File: src/rtl/door_motor_arbiter.sv
// Round-robin arbiter sharing one motor supply between two door controllers,
// with sensor-gated drive, a settle gap between grants and a travel watchdog.
module door_motor_arbiter #(
   parameter int TIMEOUT = 200,
   parameter int SETTLE  = 4
) (
   input  logic       clk,
   input  logic       r,
   input  logic [1:0] req_u,
   input  logic [1:0] req_d,
   input  logic [1:0] c,
   input  logic [1:0] o,
   input  logic [1:0] s,
   input  logic       clr,
   output logic [1:0] u,
   output logic [1:0] d,
   output logic [1:0] gnt,
   output logic [1:0] fault,
   output logic [1:0] State
);

   localparam int unsigned TW = $clog2(TIMEOUT + 1);
   localparam int unsigned SW = $clog2(SETTLE + 1);

   typedef enum logic [1:0] {
      IDLE = 2'd0,
      RUN  = 2'd1,
      SETL = 2'd2,
      RSVD = 2'd3
   } state_t;

   state_t          st_q, st_n;
   logic [1:0]      gnt_q, gnt_n;
   logic [1:0]      fault_q, fault_n;
   logic            last_q, last_n;
   logic [TW-1:0]   dcnt_q, dcnt_n;
   logic [SW-1:0]   scnt_q, scnt_n;
   logic [1:0]      vreq;
   logic            gi;
   logic            drv;
   logic            win;

   assign vreq = (req_u ^ req_d) & ~fault_q;
   assign gi   = gnt_q[1];

   // gnt is only non-zero in Run, so drive needs no extra state qualification
   assign u   = gnt_q & req_u & ~o;
   assign d   = gnt_q & req_d & ~c & ~s;
   assign drv = |(u | d);

   assign gnt   = gnt_q;
   assign fault = fault_q;
   assign State = st_q;

   always_ff @(posedge clk or posedge r) begin
      if (r) begin
         st_q    <= IDLE;
         gnt_q   <= '0;
         fault_q <= '0;
         last_q  <= 1'b1;
         dcnt_q  <= '0;
         scnt_q  <= '0;
      end else begin
         st_q    <= st_n;
         gnt_q   <= gnt_n;
         fault_q <= fault_n;
         last_q  <= last_n;
         dcnt_q  <= dcnt_n;
         scnt_q  <= scnt_n;
      end
   end

   always_comb begin
      st_n    = st_q;
      gnt_n   = gnt_q;
      last_n  = last_q;
      dcnt_n  = dcnt_q;
      scnt_n  = scnt_q;
      win     = 1'b0;
      // clear is applied first so a same-edge timeout below overrides it
      fault_n = clr ? '0 : fault_q;
      case (st_q)
         IDLE: begin
            if (|vreq) begin
               win    = (vreq == 2'b11) ? ~last_q : vreq[1];
               gnt_n  = win ? 2'b10 : 2'b01;
               last_n = win;
               st_n   = RUN;
               dcnt_n = '0;
               scnt_n = '0;
            end
         end
         RUN: begin
            if (!vreq[gi]) begin
               gnt_n  = '0;
               dcnt_n = '0;
               scnt_n = '0;
               st_n   = SETL;
            end else if (drv) begin
               if (dcnt_q == TW'(TIMEOUT - 1)) begin
                  fault_n[gi] = 1'b1;
                  gnt_n       = '0;
                  dcnt_n      = '0;
                  scnt_n      = '0;
                  st_n        = SETL;
               end else begin
                  dcnt_n = dcnt_q + 1'b1;
               end
            end
         end
         SETL: begin
            gnt_n = '0;
            if (scnt_q == SW'(SETTLE - 1)) begin
               scnt_n = '0;
               dcnt_n = '0;
               st_n   = IDLE;
            end else begin
               scnt_n = scnt_q + 1'b1;
            end
         end
         default: begin
            st_n   = IDLE;
            gnt_n  = '0;
            dcnt_n = '0;
            scnt_n = '0;
         end
      endcase
   end

endmodule
File: config.mk
export PLATFORM = ihp-sg13g2
export DESIGN_NAME = door_motor_arbiter
export DESIGN_NICKNAME = d
export VERILOG_FILES = /design/src/rtl/door_motor_arbiter.sv
export SDC_FILE = /design/constraint.sdc
export NUM_CORES = 1
export LEC_CHECK = 0
export BUFFER_PORTS_ARGS = -buffer_cell sg13g2_buf_4
export CAP_MARGIN = 10
export CORE_MARGIN = 18
export CORE_UTILIZATION = 37
export DETAILED_ROUTE_END_ITERATION = 8
export GPL_TIMING_DRIVEN = 0
export PLACE_DENSITY = 0.66
export RECOVER_POWER = 100
export SETUP_SLACK_MARGIN = 0.4
export SLEW_MARGIN = 30
export SYNTH_ARGS = -nofsm -noshare
export SYNTH_HDL_FRONTEND = slang
export SYNTH_SLANG_ARGS = --single-unit
File: constraint.sdc
create_clock -name clk -period 1.9 [get_ports clk]
set_input_delay 0.285 -clock clk [delete_from_list [all_inputs] [get_ports clk]]
set_output_delay 0.285 -clock clk [all_outputs]
set_load 0.05 [all_outputs]
==> results.toml, run 1 <==
[logic_synthesis]
syn_area_um2 = 2040
yosys.area_share.simple = 0.273
synthMuxAreaShare = 0.00891
synthXorXnorAreaFrac = 0.0285
syn-num-nets = 153
synth-seq-cells = 18
synth_cells = 140
syn_area_per_cell_um2 = 14.6
synth_comb_area_leader = "simple AND/OR/NAND/NOR gates"
synth_compound_area_frac = 0.206
ys.warnings.count = 1
synth-seq-area-share = 0.433
synth_cell_type_count = 27

[worst_setup_path]
critPathArrivalTime_ns = 1.49
required_ns = 1.95
r2r_end = "scnt_q[0]$_DFFE_PP0P_"
end_kind = "flop"
path_cells = "buf_1 > xor2_1 > and3_1 > or2_2 > buf_1 > buf_1 > a21oi_1 > o21ai_1"
critPathKind = "input pin to flop"
r2r_cells = 7
max_stage_delay_ns = 0.21
cpMostUsedCell = "buf_1"
regToRegStartpoint = "State[0]$_DFFE_PP0P_"
r2r_slack_ns = 0.49
critical-path-slowest-cell = "xor2_1"
cp_top_family = "buffers and inverters"
start_kind = "input pin"
critPathMaxFanout = 8
path_buf_inv = 3

[timing]
finalMaxSlewViolations = 0
max_slew_margin = 0.881
tightest_slew_ns = 0.300
period_share = 0.758
final.setup.worst_slack_ns = 0.460
fin_skew_ns = 0.00499
hold_viol_final = 0
finalCriticalPeriod_ns = 1.44
fmax_mhz = 694
rsz0062_at_grt = "no"
drv_fanout = 0
setup_tns_ns = 0
setup_viol = 0

[power]
pwr-share-clk = 0.149
p_int_uw = 877
switching_share = 0.325
max-vdd-ir-drop_mv = 3.90
finalPower_mw = 1.30
pwr-share-comb = 0.330
p_leak_nw = 191
p_sw_uw = 421
power_density_nw_per_um2 = 550
seq_power_share = 0.522

[cts]
cts_setup_buffers = 0
cts_tree = "done"
cts.sinks = 18
postCtsHoldBufs = 0
clk_pin_slew_ns = 0.04
numCtsBuffers = 5
cts_resized = 0
h-tree-depth = 2
worstSkewPairLatency_ns = 0.19
cts_buffer_depth = 2
ctsRootBufferMaster = "buf_4"

[floorplanning]
die_h_um = 110
start_util = 0.384
core_um2 = 5310
die_area_um2 = 12100
fp-row-count = 19
io_pins = 23
die_x_um = 110
taps = 0

[min_path]
whs_endpoint = "fault[0]$_DFF_PP0_"
worstHoldStart = "clr"
hold_depth = 2
hp-class = "input pin to flop"

[final_layout]
fin_nets = 185
post-route-util = 0.445
multi_input_area_um2 = 1050
final_cell_area_um2 = 2360
area_growth_pct = 15.9
num-fill-cells = 347
ff_latch_area_um2 = 882
n_antenna_cell = 0
drive_gt1_frac = 0.0988

[routing]
vias_per_cell = 6.37
num_vias = 1096
wirelength_mm = 4.10
wl_per_cell_um = 23.8
drt-initial-drc-count = 27
firstDrtPassIters = 4
drcViolationCount = 0
ant_nets = 0

[global_routing]
grt_usage = 0.0502
grt_pass1_wl_mm = 6.67
grt_max_degree = 9
grt_pass1_vias = 1066
antenna_found_initial = 0
overflow = 0

[place]
dp_hpwl_mm = 3.32
port_buffers = 22
preCtsSetupSlack_ns = 0.399
place.gp.congestion = 0.516
placed_area_um2 = 2380

[outcome]
outcome = "finished clean"

[run]
drv_cap = 0
area by class of cell:
cell class	count	area share
plain buffers	1	0.00307
clock buffers	5	0.0307
repair buffers	25	0.111
flip-flops and latches	18	0.374
inverters	15	0.0346
clock inverters	2	0.00461
multi-input cells	106	0.443
how the worst max path moves through the flow:
stage	start	end	slack [ns]	cells after the start
after floorplan	State[0]$_DFFE_PP0P_	State[1]$_DFFE_PP0P_	0.70	6
after global placement	c[1]	gnt[1]$_DFFE_PP0P_	0.56	6
after detailed placement	req_u[1]	State[1]$_DFFE_PP0P_	0.40	8
after CTS	State[0]$_DFFE_PP0P_	scnt_q[0]$_DFFE_PP0P_	0.57	7
after global routing	req_d[0]	scnt_q[0]$_DFFE_PP0P_	0.35	8
final	req_d[0]	scnt_q[0]$_DFFE_PP0P_	0.46	8
metrics by stage:
| stage | instances | hold WS (ns) |
|---|---|---|
| final | 172 | 0.259 |
| after CTS | 172 | 0.250 |
| after floorplan | 140 | 0.243 |
| after global routing | 172 | 0.252 |
| after global placement | 162 | 0.255 |
| after detailed placement | 165 | 0.260 |
per-layer routing:
layer,track usage,wire length [µm],vias up
Metal1,-,-,562
Metal2,0.132,2090,510
Metal3,0.0763,1880,24
Metal4,0,126,0
Metal5,0,0,-
cells in the mapped netlist, drive strengths merged:
cell type / instances / area [µm²]
a21oi: 7 / 68.9
and2: 3 / 27.2
inv: 15 / 81.6
mux2: 1 / 18.1
o21ai: 22 / 200
nand3b: 5 / 63.5
nor2: 12 / 87.1
xor2: 3 / 43.5
a21o: 5 / 63.5
nand3: 3 / 27.2
and3: 3 / 38.1
xnor2: 1 / 14.5
and4: 2 / 30.8
dfrbpq: 18 / 882
a22oi: 4 / 43.4
buf: 1 / 23.6
a221oi: 3 / 43.5
nor2b: 6 / 54.4
nand2b: 5 / 45.4
nor4: 3 / 32.7
or3: 1 / 12.7
or2: 5 / 47.2
nand2: 11 / 79.8
nor3: 1 / 9.07
logic make-up (layout without fill, tap and decap cells):
family          Yosys count  count (layout)
compound gates           41              41
simple gates             60              60
flops                    18              18
xor+xnor                  4               4
buf+inv                  16              48
mux                       1               1
flip-flops by register name (all words and copies together), names as in the netlist:
name,cells
dcnt_q,8
scnt_q,3
State,2
fault,2
gnt,2
last_q,1
layout by cell type, fill, tap and decap left out, drive strengths merged:
cell type    instances
buf                 30
o21ai               22
dfrbpq              18
inv                 17
nor2                12
nand2               11
a21oi                7
nor2b                6
nand3b               5
nand2b               5
a21o                 5
or2                  5
a22oi                4
xor2                 3
nand3                3
nor4                 3
and3                 3
a221oi               3
and2                 3
and4                 2
nor3                 1
xnor2                1
or3                  1
mux2                 1
dlygate4sd2          1
power by group through the flow:
stage          registers (mW)  clock network (mW)  logic [mW]
2_1_floorplan           0.732                   0       0.271
3_3_place_gp            0.683                   0       0.457
3_5_place_dp            0.687                   0       0.469
4_1_cts                 0.680               0.199       0.473
5_1_grt                 0.688               0.216       0.468
6_report                0.677               0.193       0.428
(Power assumes the default switching activity.)
==> run 2: changes to the inputs <==
- ABC_AREA: unset -> 1
- clock period: 1.9 -> 1.41 ns (I/O delays scaled with it)
==> results.toml, run 2 <==
[outcome]
outcome = "finished clean"

[worst_setup_path]
critPathArrivalTime_ns = 1.20
regToRegStartpoint = "fault[0]$_DFF_PP0_"
cp-endpoint = "dcnt_q[3]$_DFFE_PP0P_"
r2r_slack_ns = 0.28
start_kind = "flop"
critPathLaunch = "fault[0]$_DFF_PP0_"
critPathMaxFanout = 8
r2r_cells = 8
required_ns = 1.48
end_kind = "flop"
critPathKind = "flop to flop"
r2r_end = "dcnt_q[3]$_DFFE_PP0P_"

[timing]
fin_skew_ns = 0.00571
final.setup.worst_slack_ns = 0.280
setup_tns_ns = 0
hold_viol_final = 0
rsz0062_at_grt = "yes"
finalMaxSlewViolations = 0
fmax_mhz = 885
period_share = 0.801
tightest_slew_ns = 0.270
setup_viol = 0
drv_fanout = 0
max_slew_margin = 0.892
finalCriticalPeriod_ns = 1.13

[routing]
wl_per_cell_um = 19.8
firstDrtPassIters = 3
drt-initial-drc-count = 75
drcViolationCount = 0
vias_per_cell = 5.23
ant_nets = 0
wirelength_mm = 3.83
num_vias = 1010

[logic_synthesis]
syn_area_um2 = 1940
yosysMostFrequentCell = "nand2_1"
synthMuxAreaShare = 0
synth_top_cell_area_share = 0.455
syn-num-nets = 159
synth_cell_type_count = 20
synth_area_leader_cell = "dfrbpq_1"
ys.warnings.count = 1
synth-seq-cells = 18
synthXorXnorAreaFrac = 0.0450
synth_cells = 146
netlist_top_cells_count = "46 x nand2_1, 22 x nor2_1, 18 x dfrbpq_1"
yosys.area_share.simple = 0.389
syn_area_per_cell_um2 = 13.3
synth-seq-area-share = 0.455
netlist_top_cells_area = "dfrbpq_1 46%, nand2_1 17%, nor2_1 8.2%, inv_1 4.8%, xnor2_1 3.7%"
ys.flop_type = "dfrbpq_1"
synth_compound_area_frac = 0.0590
synth_comb_area_leader = "simple AND/OR/NAND/NOR gates"

[floorplanning]
fp-row-count = 18
die_area_um2 = 11700
io_pins = 23
core_um2 = 4900
taps = 0
die_h_um = 108
start_util = 0.395
die_x_um = 108

[final_layout]
fin_nets = 206
top_register = "dcnt_q"
drive_gt1_frac = 0.269
layout_common_cells = "37 x nand2_1, 26 x buf_1, 18 x nor2_1, 17 x inv_1, 16 x buf_4"
reg_top3 = "dcnt_q (8), scnt_q (3)"
n_antenna_cell = 0
largest_reg_flops = 8
area_growth_pct = 29.2
layout_commonest_cell = "nand2_1"
post-route-util = 0.511

[place]
preCtsSetupSlack_ns = 0.197
port_buffers = 22
place.gp.congestion = 0.574
dp_hpwl_mm = 2.94

[global_routing]
grt_usage = 0.0485
grt_pass1_vias = 1071
grt_pass1_wl_mm = 6.52
overflow = 0
antenna_found_initial = 0
grt_max_degree = 9

[power]
p_leak_nw = 159
max-vdd-ir-drop_mv = 3.92
power_density_nw_per_um2 = 705
finalPower_mw = 1.76

[cts]
numCtsBuffers = 5
clk_pin_slew_ns = 0.04
ctsRootBufferMaster = "buf_4"
worstSkewPairLatency_ns = 0.19
postCtsHoldBufs = 0
cts.sinks = 18
cts_tree = "done"
h-tree-depth = 2
cts_buffer_depth = 2

[run]
drv_cap = 0

[min_path]
hp-class = "input pin to flop"
==> run 2: where the power goes <==
| part | total (mW) | switching (mW) | internal, mW |
|---|---|---|---|
| registers | 0.890 | 0.0534 | 0.837 |
| logic | 0.613 | 0.404 | 0.209 |
| clock network | 0.261 | 0.126 | 0.135 |
| total | 1.76 | 0.584 | 1.18 |
==> run 2: how the worst min path moves through the flow <==
stage / slack [ns] / startpoint / cells past startpoint / endpoint
2_1_floorplan: 0.26 / scnt_q[2]$_DFFE_PP0P_ / 1 / scnt_q[2]$_DFFE_PP0P_
3_3_place_gp: 0.27 / scnt_q[2]$_DFFE_PP0P_ / 1 / scnt_q[2]$_DFFE_PP0P_
3_5_place_dp: 0.28 / scnt_q[2]$_DFFE_PP0P_ / 1 / scnt_q[2]$_DFFE_PP0P_
4_1_cts: 0.18 / clr / 2 / fault[0]$_DFF_PP0_
5_1_grt: 0.17 / clr / 2 / fault[0]$_DFF_PP0_
6_report: 0.18 / clr / 2 / fault[0]$_DFF_PP0_
==> run 2: what timing repair did <==
action | CTS | global route
gates resized for setup | 18 | 2
endpoints found under the setup margin | 16 | 18
pin swaps | 12 | 5
cloned | 0 | 0
setup buffers | 15 | 0
==> run 2: final cells by class <==
type / count / area (µm²)
clock buffers: 5 / 72.6
clock inverters: 2 / 10.9
fillers: 304 / 2400
inverters: 18 / 103
multi-input cells: 110 / 1030
flip-flops and latches: 18 / 893
repair buffers: 40 / 396
==> run 2: worst max-delay path, cell delays in order (launching register included) <==
cell	delay, ns
dfrbpq_1	0.18
inv_2	0.03
nand3b_1	0.14
nand2_1	0.08
nor2b_1	0.27
a21oi_2	0.12
buf_8	0.11
nand2_1	0.04
nand2_1	0.04
==> run 2: cells by family after synthesis <==
| family | Yosys count |
|---|---|
| and+or+nand+nor | 92 |
| buffers and inverters | 18 |
| xor gates and xnor gates | 6 |
| AOI/OAI and AO/OA | 12 |
| DFF | 18 |
==> run 2: stage by stage <==
stage,hold slack (ns),cells,cell area [µm²]
2_1_floorplan,0.257,146,1980
3_3_place_gp,0.266,168,2300
3_5_place_dp,0.278,171,2320
4_1_cts,0.176,193,2580
5_1_grt,0.175,193,2500
6_report,0.180,193,2500
==> run 2: metal layers <==
layer,wire [µm],vias up,part of all wire,track usage
Metal1,-,562,-,-
Metal2,2020,444,0.53,0.118
Metal3,1760,4,0.46,0.0805
Metal4,46,0,0.012,0
Metal5,0,-,0,0
